<file path="src/rtl/port_req_ctrl_pkg.sv">
// rtl/port_req_ctrl_pkg.sv - shared widths and FSM encoding for the port request controller
package port_req_ctrl_pkg;

  localparam int PORT       = 4;
  localparam int PORTS_DEF  = PORT + 1;
  localparam int DATA_W_DEF = 32;
  localparam int WAIT_W_DEF = 8;

  localparam logic [1:0] ST_IDLE   = 2'd0;
  localparam logic [1:0] ST_ACTIVE = 2'd1;
  localparam logic [1:0] ST_DROP   = 2'd2;

endpackage

</file>
<file path="src/rtl/req_wait_cnt.sv">
// rtl/req_wait_cnt.sv - saturating grant-wait counter with clear and registered saturation flag
module req_wait_cnt #(
  parameter int WAIT_W = 8
) (
  input  logic clk,
  input  logic rst_,
  input  logic clr,
  input  logic inc,
  output logic sat
);

  localparam logic [WAIT_W-1:0] CNT_MAX = '1;

  logic [WAIT_W-1:0] cnt;
  logic [WAIT_W-1:0] cnt_nxt;

  // clear has priority so a transfer on a waiting cycle never counts
  always_comb begin
    cnt_nxt = cnt;
    if (clr) begin
      cnt_nxt = '0;
    end else if (inc && (cnt != CNT_MAX)) begin
      cnt_nxt = cnt + WAIT_W'(1);
    end
  end

  always_ff @(posedge clk or negedge rst_) begin
    if (!rst_) begin
      cnt <= '0;
      sat <= 1'b0;
    end else begin
      cnt <= cnt_nxt;
      sat <= (cnt_nxt == CNT_MAX);
    end
  end

endmodule

</file>
<file path="src/rtl/port_req_ctrl.sv">
// rtl/port_req_ctrl.sv - input-port requester: raises req to the destination arbiter and streams flits on grant
module port_req_ctrl
  import port_req_ctrl_pkg::*;
#(
  parameter int PORTS  = PORTS_DEF,
  parameter int DATA_W = DATA_W_DEF,
  parameter int WAIT_W = WAIT_W_DEF
) (
  input  logic              clk,
  input  logic              rst_,
  input  logic              in_valid,
  input  logic [DATA_W-1:0] in_data,
  input  logic              in_head,
  input  logic              in_tail,
  input  logic [PORTS-1:0]  in_dst,
  output logic              in_ready,
  output logic [PORTS-1:0]  req,
  input  logic [PORTS-1:0]  grt,
  output logic              out_valid,
  output logic [DATA_W-1:0] out_data,
  output logic              out_tail,
  output logic [PORTS-1:0]  out_sel,
  input  logic              out_ready,
  output logic              err,
  output logic              starve
);

  logic [1:0]       state;
  logic [1:0]       state_nxt;
  logic [PORTS-1:0] dst_r;
  logic [PORTS-1:0] dst_nxt;
  logic [PORTS-1:0] req_nxt;
  logic             active;
  logic             hit;
  logic             xfer;
  logic             dst_ok;
  logic             ready_c;
  logic             err_c;

  assign active = (state == ST_ACTIVE);
  assign hit    = active && |(grt & dst_r);
  assign xfer   = hit && in_valid && out_ready;
  assign dst_ok = (in_dst != '0) && ((in_dst & (in_dst - PORTS'(1))) == '0);

  always_comb begin
    state_nxt = state;
    dst_nxt   = dst_r;
    req_nxt   = req;
    ready_c   = 1'b0;
    err_c     = 1'b0;
    case (state)
      ST_IDLE: begin
        if (in_valid) begin
          if (in_head && dst_ok) begin
            // head stays in the buffer; it goes out once the grant arrives
            state_nxt = ST_ACTIVE;
            dst_nxt   = in_dst;
            req_nxt   = in_dst;
          end else begin
            ready_c = 1'b1;
            err_c   = 1'b1;
            if (in_head && !in_tail) begin
              state_nxt = ST_DROP;
            end
          end
        end
      end
      ST_ACTIVE: begin
        ready_c = xfer;
        if (xfer && in_tail) begin
          state_nxt = ST_IDLE;
          req_nxt   = '0;
        end
      end
      ST_DROP: begin
        ready_c = in_valid;
        if (in_valid && in_tail) begin
          state_nxt = ST_IDLE;
        end
      end
      default: begin
        state_nxt = ST_IDLE;
        req_nxt   = '0;
      end
    endcase
  end

  always_ff @(posedge clk or negedge rst_) begin
    if (!rst_) begin
      state <= ST_IDLE;
      dst_r <= '0;
      req   <= '0;
    end else begin
      state <= state_nxt;
      dst_r <= dst_nxt;
      req   <= req_nxt;
    end
  end

  // pops and error pulses are suppressed while reset is held
  assign in_ready  = rst_ && ready_c;
  assign err       = rst_ && err_c;
  assign out_valid = hit && in_valid;
  assign out_data  = active ? in_data : '0;
  assign out_tail  = active && in_tail;
  assign out_sel   = hit ? dst_r : '0;

  req_wait_cnt #(
    .WAIT_W (WAIT_W)
  ) u_wait_cnt (
    .clk  (clk),
    .rst_ (rst_),
    .clr  (!active || xfer),
    .inc  (active && in_valid && !hit),
    .sat  (starve)
  );

endmodule

</file>
<file path="config.mk">
export PLATFORM = ihp-sg13g2
export DESIGN_NAME = port_req_ctrl
export DESIGN_NICKNAME = d
export VERILOG_FILES = /design/src/rtl/port_req_ctrl_pkg.sv /design/src/rtl/req_wait_cnt.sv /design/src/rtl/port_req_ctrl.sv
export SDC_FILE = /design/constraint.sdc
export NUM_CORES = 1
export LEC_CHECK = 0
export BUFFER_PORTS_ARGS = -buffer_cell sg13g2_buf_2
export CORE_ASPECT_RATIO = 1.1
export CORE_UTILIZATION = 40
export CTS_CLUSTER_DIAMETER = 80
export DETAILED_ROUTE_END_ITERATION = 10
export HOLD_SLACK_MARGIN = 0.08
export PLACE_DENSITY = 0.73
export SYNTH_ARGS = -nofsm -noshare
export SYNTH_HDL_FRONTEND = slang
export SYNTH_SLANG_ARGS = --single-unit
</file>
<file path="constraint.sdc">
create_clock -name clk -period 1.3 [get_ports clk]
set_input_delay 0.13 -clock clk [delete_from_list [all_inputs] [get_ports clk]]
set_output_delay 0.13 -clock clk [all_outputs]
set_load 0.02 [all_outputs]
</file>
=== After elaboration in Yosys (flattened, before gate mapping) ===
Cells that the tools add are included.

* Flip-flop bits (word level): 21
* Latch bits: 0
* Bits in writable memories: 0
* Bits in read-only memories: 0
* Output and inout bits: 47
* Logic and storage cells: 62
* Memories: 0

* $add $sub $neg: 2
* Multipliers: 0
* Divide/modulo/power cells: 0
* Magnitude comparators: 0
* Eq/ne operators: 9
* Shift-type cells: 0
* Muxes and demuxes: 18
* Bitwise logic cells: 3
* Reduce and logical (&&, ||, !) cells: 25

{| class="wikitable"
|+ Operators with widths
! cell !! count
|-
| two-way mux 32 bit || 1
|-
| two-way mux 5 bit || 4
|-
| two-way mux 8 bit || 2
|-
| one-hot mux 5 bit (3 select lines) || 1
|-
| logical AND 1 bit || 14
|-
| AND 5 bit || 2
|-
| two-way mux 2 bit || 5
|-
| adder 8 x 1 -> 8 bit (second input constant) || 1
|-
| == test 8 bit (second input constant) || 1
|-
| != test 8 bit (second input constant) || 1
|-
| AND reduction 4 bit || 2
|-
| != test 2 bit (second input constant) || 3
|-
| one-hot mux 2 bit (3 select lines) || 1
|-
| zero test 5 bit || 1
|-
| nonzero test 5 bit || 1
|-
| OR reduction 5 bit || 1
|-
| subtractor 5 x 1 -> 5 bit (second input constant) || 1
|-
| zero test 1 bit || 3
|-
| two-way mux 1 bit || 3
|-
| != test 3 bit (second input constant) || 1
|-
| one-hot mux 1 bit (3 select lines) || 1
|-
| AND reduction 3 bit || 1
|-
| == test 2 x 1 -> 1 bit (second input constant) || 1
|-
| == test 2 bit (second input constant) || 1
|-
| 4 further kinds || 4
|}

=== Longest topological paths before layout ===
* Word-level depth: 9
* Gate-level depth with buffers: 6
* Mapped depth without buffers: 5

=== By module ===
From an unflattened synthesis, not the netlist that was laid out.

* Cell total of the unflattened synthesis: 167
* Area total of the unflattened synthesis: 2463.9 µm²

{| class="wikitable"
|+ Modules (own cells, without submodules)
! module !! instances !! cells each !! area an instance (µm²)
|-
| port_req_ctrl || 1 || 120 || 1660.1
|-
| req_wait_cnt || 1 || 47 || 803.8
|}

=== Least setup slack after synthesis ===
No wires, ideal clock.

* Path type: reg2reg
* From: reg state[0]
* To: reg u_wait_cnt.cnt[6]
* Arrival: 1.033 ns
* Data required time: 1.171 ns
* Slack: 0.138 ns
* Stages on the path, launching flop included: 6
* Clock period less this slack: 1.162 ns
* Cells stage by stage: dfrbpq_1 -> nor2b_1 -> nand4_1 -> or4_1 -> or3_1 -> a21oi_1

* Cells in the longest elaborated chain, start to end: 7
* Elaborated cells on any way between the ends: 12
* Classes of those cells: eq/ne: 1; mux: 2; reduce/logical: 9

{| class="wikitable"
|+ RTL lines
! what !! line !! text
|-
| from (decl) || port_req_ctrl.sv:28 || <nowiki>logic [1:0] state;</nowiki>
|-
| from (signal assigned) || port_req_ctrl.sv:94 || <nowiki>state <= state_nxt;</nowiki>
|-
| == test 2 x 1 -> 1 bit (*) || port_req_ctrl.sv:40 || <nowiki>assign active = (state == ST_ACTIVE);</nowiki>
|-
| logical AND 1 bit || port_req_ctrl.sv:41 || <nowiki>assign hit = active && |(grt & dst_r);</nowiki>
|-
| zero test 1 bit || port_req_ctrl.sv:114 || <nowiki>.inc (active && in_valid && !hit),</nowiki>
|-
| logical AND 1 bit || port_req_ctrl.sv:114 ||
|-
| logical AND 1 bit || req_wait_cnt.sv:22 || <nowiki>end else if (inc && (cnt != CNT_MAX)) begin</nowiki>
|-
| two-way mux 8 bit || req_wait_cnt.sv:22 ||
|-
| two-way mux 8 bit (*) || req_wait_cnt.sv:20 || <nowiki>if (clr) begin</nowiki>
|-
| named net u_wait_cnt.cnt_nxt[6] || req_wait_cnt.sv:15 || <nowiki>logic [WAIT_W-1:0] cnt_nxt;</nowiki>
|-
| to (signal assigned) || req_wait_cnt.sv:32 || <nowiki>cnt <= cnt_nxt;</nowiki>
|-
| to (decl) || req_wait_cnt.sv:14 || <nowiki>logic [WAIT_W-1:0] cnt;</nowiki>
|}

Mark *: on every way through the listed nets, which the timed path passes. The rest lies on a longest branch.
A chain may end at the register's enable or synchronous reset.

=== Worst setup path in the final report ===
* From: reg state[0]
* To: out out_sel[4]

* Cells in the longest elaborated chain, start to end: 3

{| class="wikitable"
|+ RTL lines
! what !! line !! text
|-
| == test 2 x 1 -> 1 bit || port_req_ctrl.sv:40 ||
|-
| logical AND 1 bit || port_req_ctrl.sv:41 ||
|-
| two-way mux 5 bit || port_req_ctrl.sv:106 || <nowiki>assign out_sel = hit ? dst_r : '0;</nowiki>
|-
| to (decl) || port_req_ctrl.sv:22 || <nowiki>output logic [PORTS-1:0] out_sel,</nowiki>
|}

No other way between the ends.

==> out/results.ini <==
[placement]
gp_congestion = 0.507
hpwl_um = 5740
place_inst = 279
numPortBuffers = 94

[global_route]
grt_antenna_before_repair = 0
grt_max_degree = 9
grt_overflow = 0
grtUsageTotal_pct = 7.03
grt_pass1_wl_um = 10200
grt_pass1_vias = 1538

[route]
routed_wl_um = 6790
ant_nets = 0
vias = 1535
wl_metal2_um = 4000
post_drt_wl_per_cell_um = 23.5
metal4RoutedLength_um = 46
drt-vias-per-instance = 5.31
wl_metal3_um = 2750
drt_iter0_markers = 90
dr.pass1.iters = 4
drc = 0

[sta]
setup_tns_ns = 0
timing.final.hold_violations = 0
drv_fanout = 0
slew_headroom_pct = 87.4
period_needed_ns = 1.22
clock.fmax_mhz = 821
rsz0062_at_grt = no
tightest_slew_ns = 0.315
holdWs_ns = 0.101
finalClockSkew_ns = 0.00583
min_period_over_period_pct = 93.7
final_max_slew_viol_count = 0
finalSetupViolations = 0

[synth]
yosysWarningCount = 1
synth.area.top_cells = dfrbpq_1 (41%), and2_1 (17%), mux2_1 (6.5%), nor2_1 (3.7%), xnor2_1 (2.9%)
synthTopCellsByCount = and2_1 (46), dfrbpq_1 (21), nor2_1 (13), mux2_1 (9), inv_1 (8)
synth.largest_area_cell = dfrbpq_1
synthCells = 173
ys_ff_latch = 21
ys_seq_area_share_pct = 40.9
synthFlopType = dfrbpq_1
synth_area_um2 = 2520
yosysMostFrequentCell = and2_1
synth_cell_types = 25
syn_avg_cell_area_um2 = 14.6
synth_nets = 221
netlist.area_leader.share_pct = 40.9

[cts]
clock-sinks = 21
cts_tree = built
clockBufferDepth = 2
cts_buffers = 5
clk_latency_ns = 0.19
clockRootBuffer = buf_4
ctsHoldBuffers = 0
clkSlewWorstSetupHoldPaths_ns = 0.05
cts_max_level = 2

[layout]
multiInputGateArea_um2 = 1400
antenna_cells = 0
fin_cells = 289
layout.nets = 336
ff_latch_area_um2 = 1030
drive_gt1_share_pct = 37.4
syn2layout_area_growth_pct = 42.1
fin_util_pct = 59.8
fillers = 355

[setup_path]
critPathSlowestCell = dfrbpq_1
crit_chain = nor2b_1, buf_2, nor2b_2, buf_2, and2_1, buf_2
start_kind = flip-flop
crit_fanout = 5
crit_top_cell = buf_2
worstPathRequired_ns = 1.17
worstPathArrival_ns = 1.09
critPathMaxStageDelay_ns = 0.20
crit_buf_inv = 3
r2r_cells = 6
crit_type = reg2out
end_kind = output port
path_depth = 6
crit_family = simple AND/OR/NAND/NOR gates

[floorplan]
initial_core_util_pct = 42.1
die_w_um = 111
core_region_area_um2 = 5980
rows = 21
die_h_um = 118
dieArea_um2 = 13100
io_pins = 95
tapCellCount = 0

[power]
p_leak_nw = 167
p_per_area_nw_per_um2 = 545
peakVddDrop_v = 0.0170
finalPower_w = 0.00195

[worst_hold_path]
whs_path_depth = 2
hold_class = in2reg

[flow_run]
cap_violations = 0

[status]
outcome = finished clean

==> worst paths after layout <==
| check | startpoint | endpoint | slack, ns |
|---|---|---|---|
| setup / recovery | state[0] | out_sel[4] | 0.08 |
| hold / removal | in_tail | state[1] | 0.10 |
| setup reg to reg | state[0] | req[0] | 0.10 |
| hold reg to reg | u_wait_cnt.cnt[7] | u_wait_cnt.cnt[7] | 0.31 |
| max in group asynchronous | rst_ | u_wait_cnt.cnt[7] | 0.67 |
| min in group asynchronous | rst_ | req[0] | 0.15 |
==> sequential cells by signal, summed over array words and instances, names as in the netlist <==
register	count
u_wait_cnt.sat	1
u_wait_cnt.cnt	8
req	5
state	2
dst_r	5
==> power breakdown <==
| part | internal (W) | switching, W |
|---|---|---|
| Sequential | 0.00107 | 0.0000540 |
| Combinational | 0.000257 | 0.000267 |
| Clock | 0.000149 | 0.000154 |
| Total | 0.00147 | 0.000475 |
==> logic make-up after synthesis <==
family                    count (synthesis)  synth area share [%]
and+or+nand+nor                         103                  37.5
buffers and inverters                    15                  3.75
xor gates and xnor gates                  6                  3.46
AOI/OAI and AO/OA                        19                  7.92
muxes                                     9                  6.48
DFF                                      21                  40.9
==> area by class of cell <==
class                           instances  share of cell area, %
Inverter                                8                   1.22
Clock buffer                            5                   2.03
Timing Repair Buffer                  115                   28.4
Multi-Input combinational cell        137                   39.1
Sequential cell                        21                   28.8
Clock inverter                          3                  0.456
==> cell usage in the layout (no fill, tap or decap) <==
| cell | n |
|---|---|
| nand4_1 | 6 |
| a21o_1 | 2 |
| a21oi_1 | 3 |
| buf_1 | 15 |
| or3_1 | 2 |
| mux2_1 | 9 |
| nand2b_1 | 4 |
| a22oi_1 | 5 |
| dfrbpq_2 | 1 |
| or2_1 | 1 |
| nand2_1 | 7 |
| nor2b_1 | 4 |
| and3_2 | 1 |
| nor2b_2 | 1 |
| o21ai_1 | 7 |
| dfrbpq_1 | 20 |
| nor2_1 | 13 |
| or4_1 | 1 |
| a221oi_1 | 2 |
| nand3_1 | 4 |
| nor3_1 | 5 |
| xnor2_1 | 5 |
| buf_2 | 100 |
| buf_4 | 5 |
| nand3b_1 | 1 |
| xor2_1 | 1 |
| and3_1 | 2 |
| and2_1 | 46 |
| nor4_1 | 5 |
| inv_1 | 11 |
==> timing repair <==
item | 4_1_cts | 5_1_grt
resized for setup | 5 | 3
gates cloned | 0 | 0
endpoints found under the setup margin | 25 | 23
setup buffers | 0 | 2
pin swaps | 0 | 0
==> stage by stage <==
step / area (um2) / worst slack, ns
finish: 3580 / 0.0819
global route: 3580 / 0.00537
CTS: 3560 / 0.00699
detailed placement: 3460 / 0.119
global placement: 3460 / 0.122
floorplan: 2520 / 0.138
==> metal layers <==
layer	part of all wire [%]	up-vias	track usage, %
Metal1	-	834	-
Metal2	59	687	19.2
Metal3	40	14	10.1
Metal4	0.68	0	0
Metal5	0	-	0
Note: power is estimated with default switching activity, not from simulation.
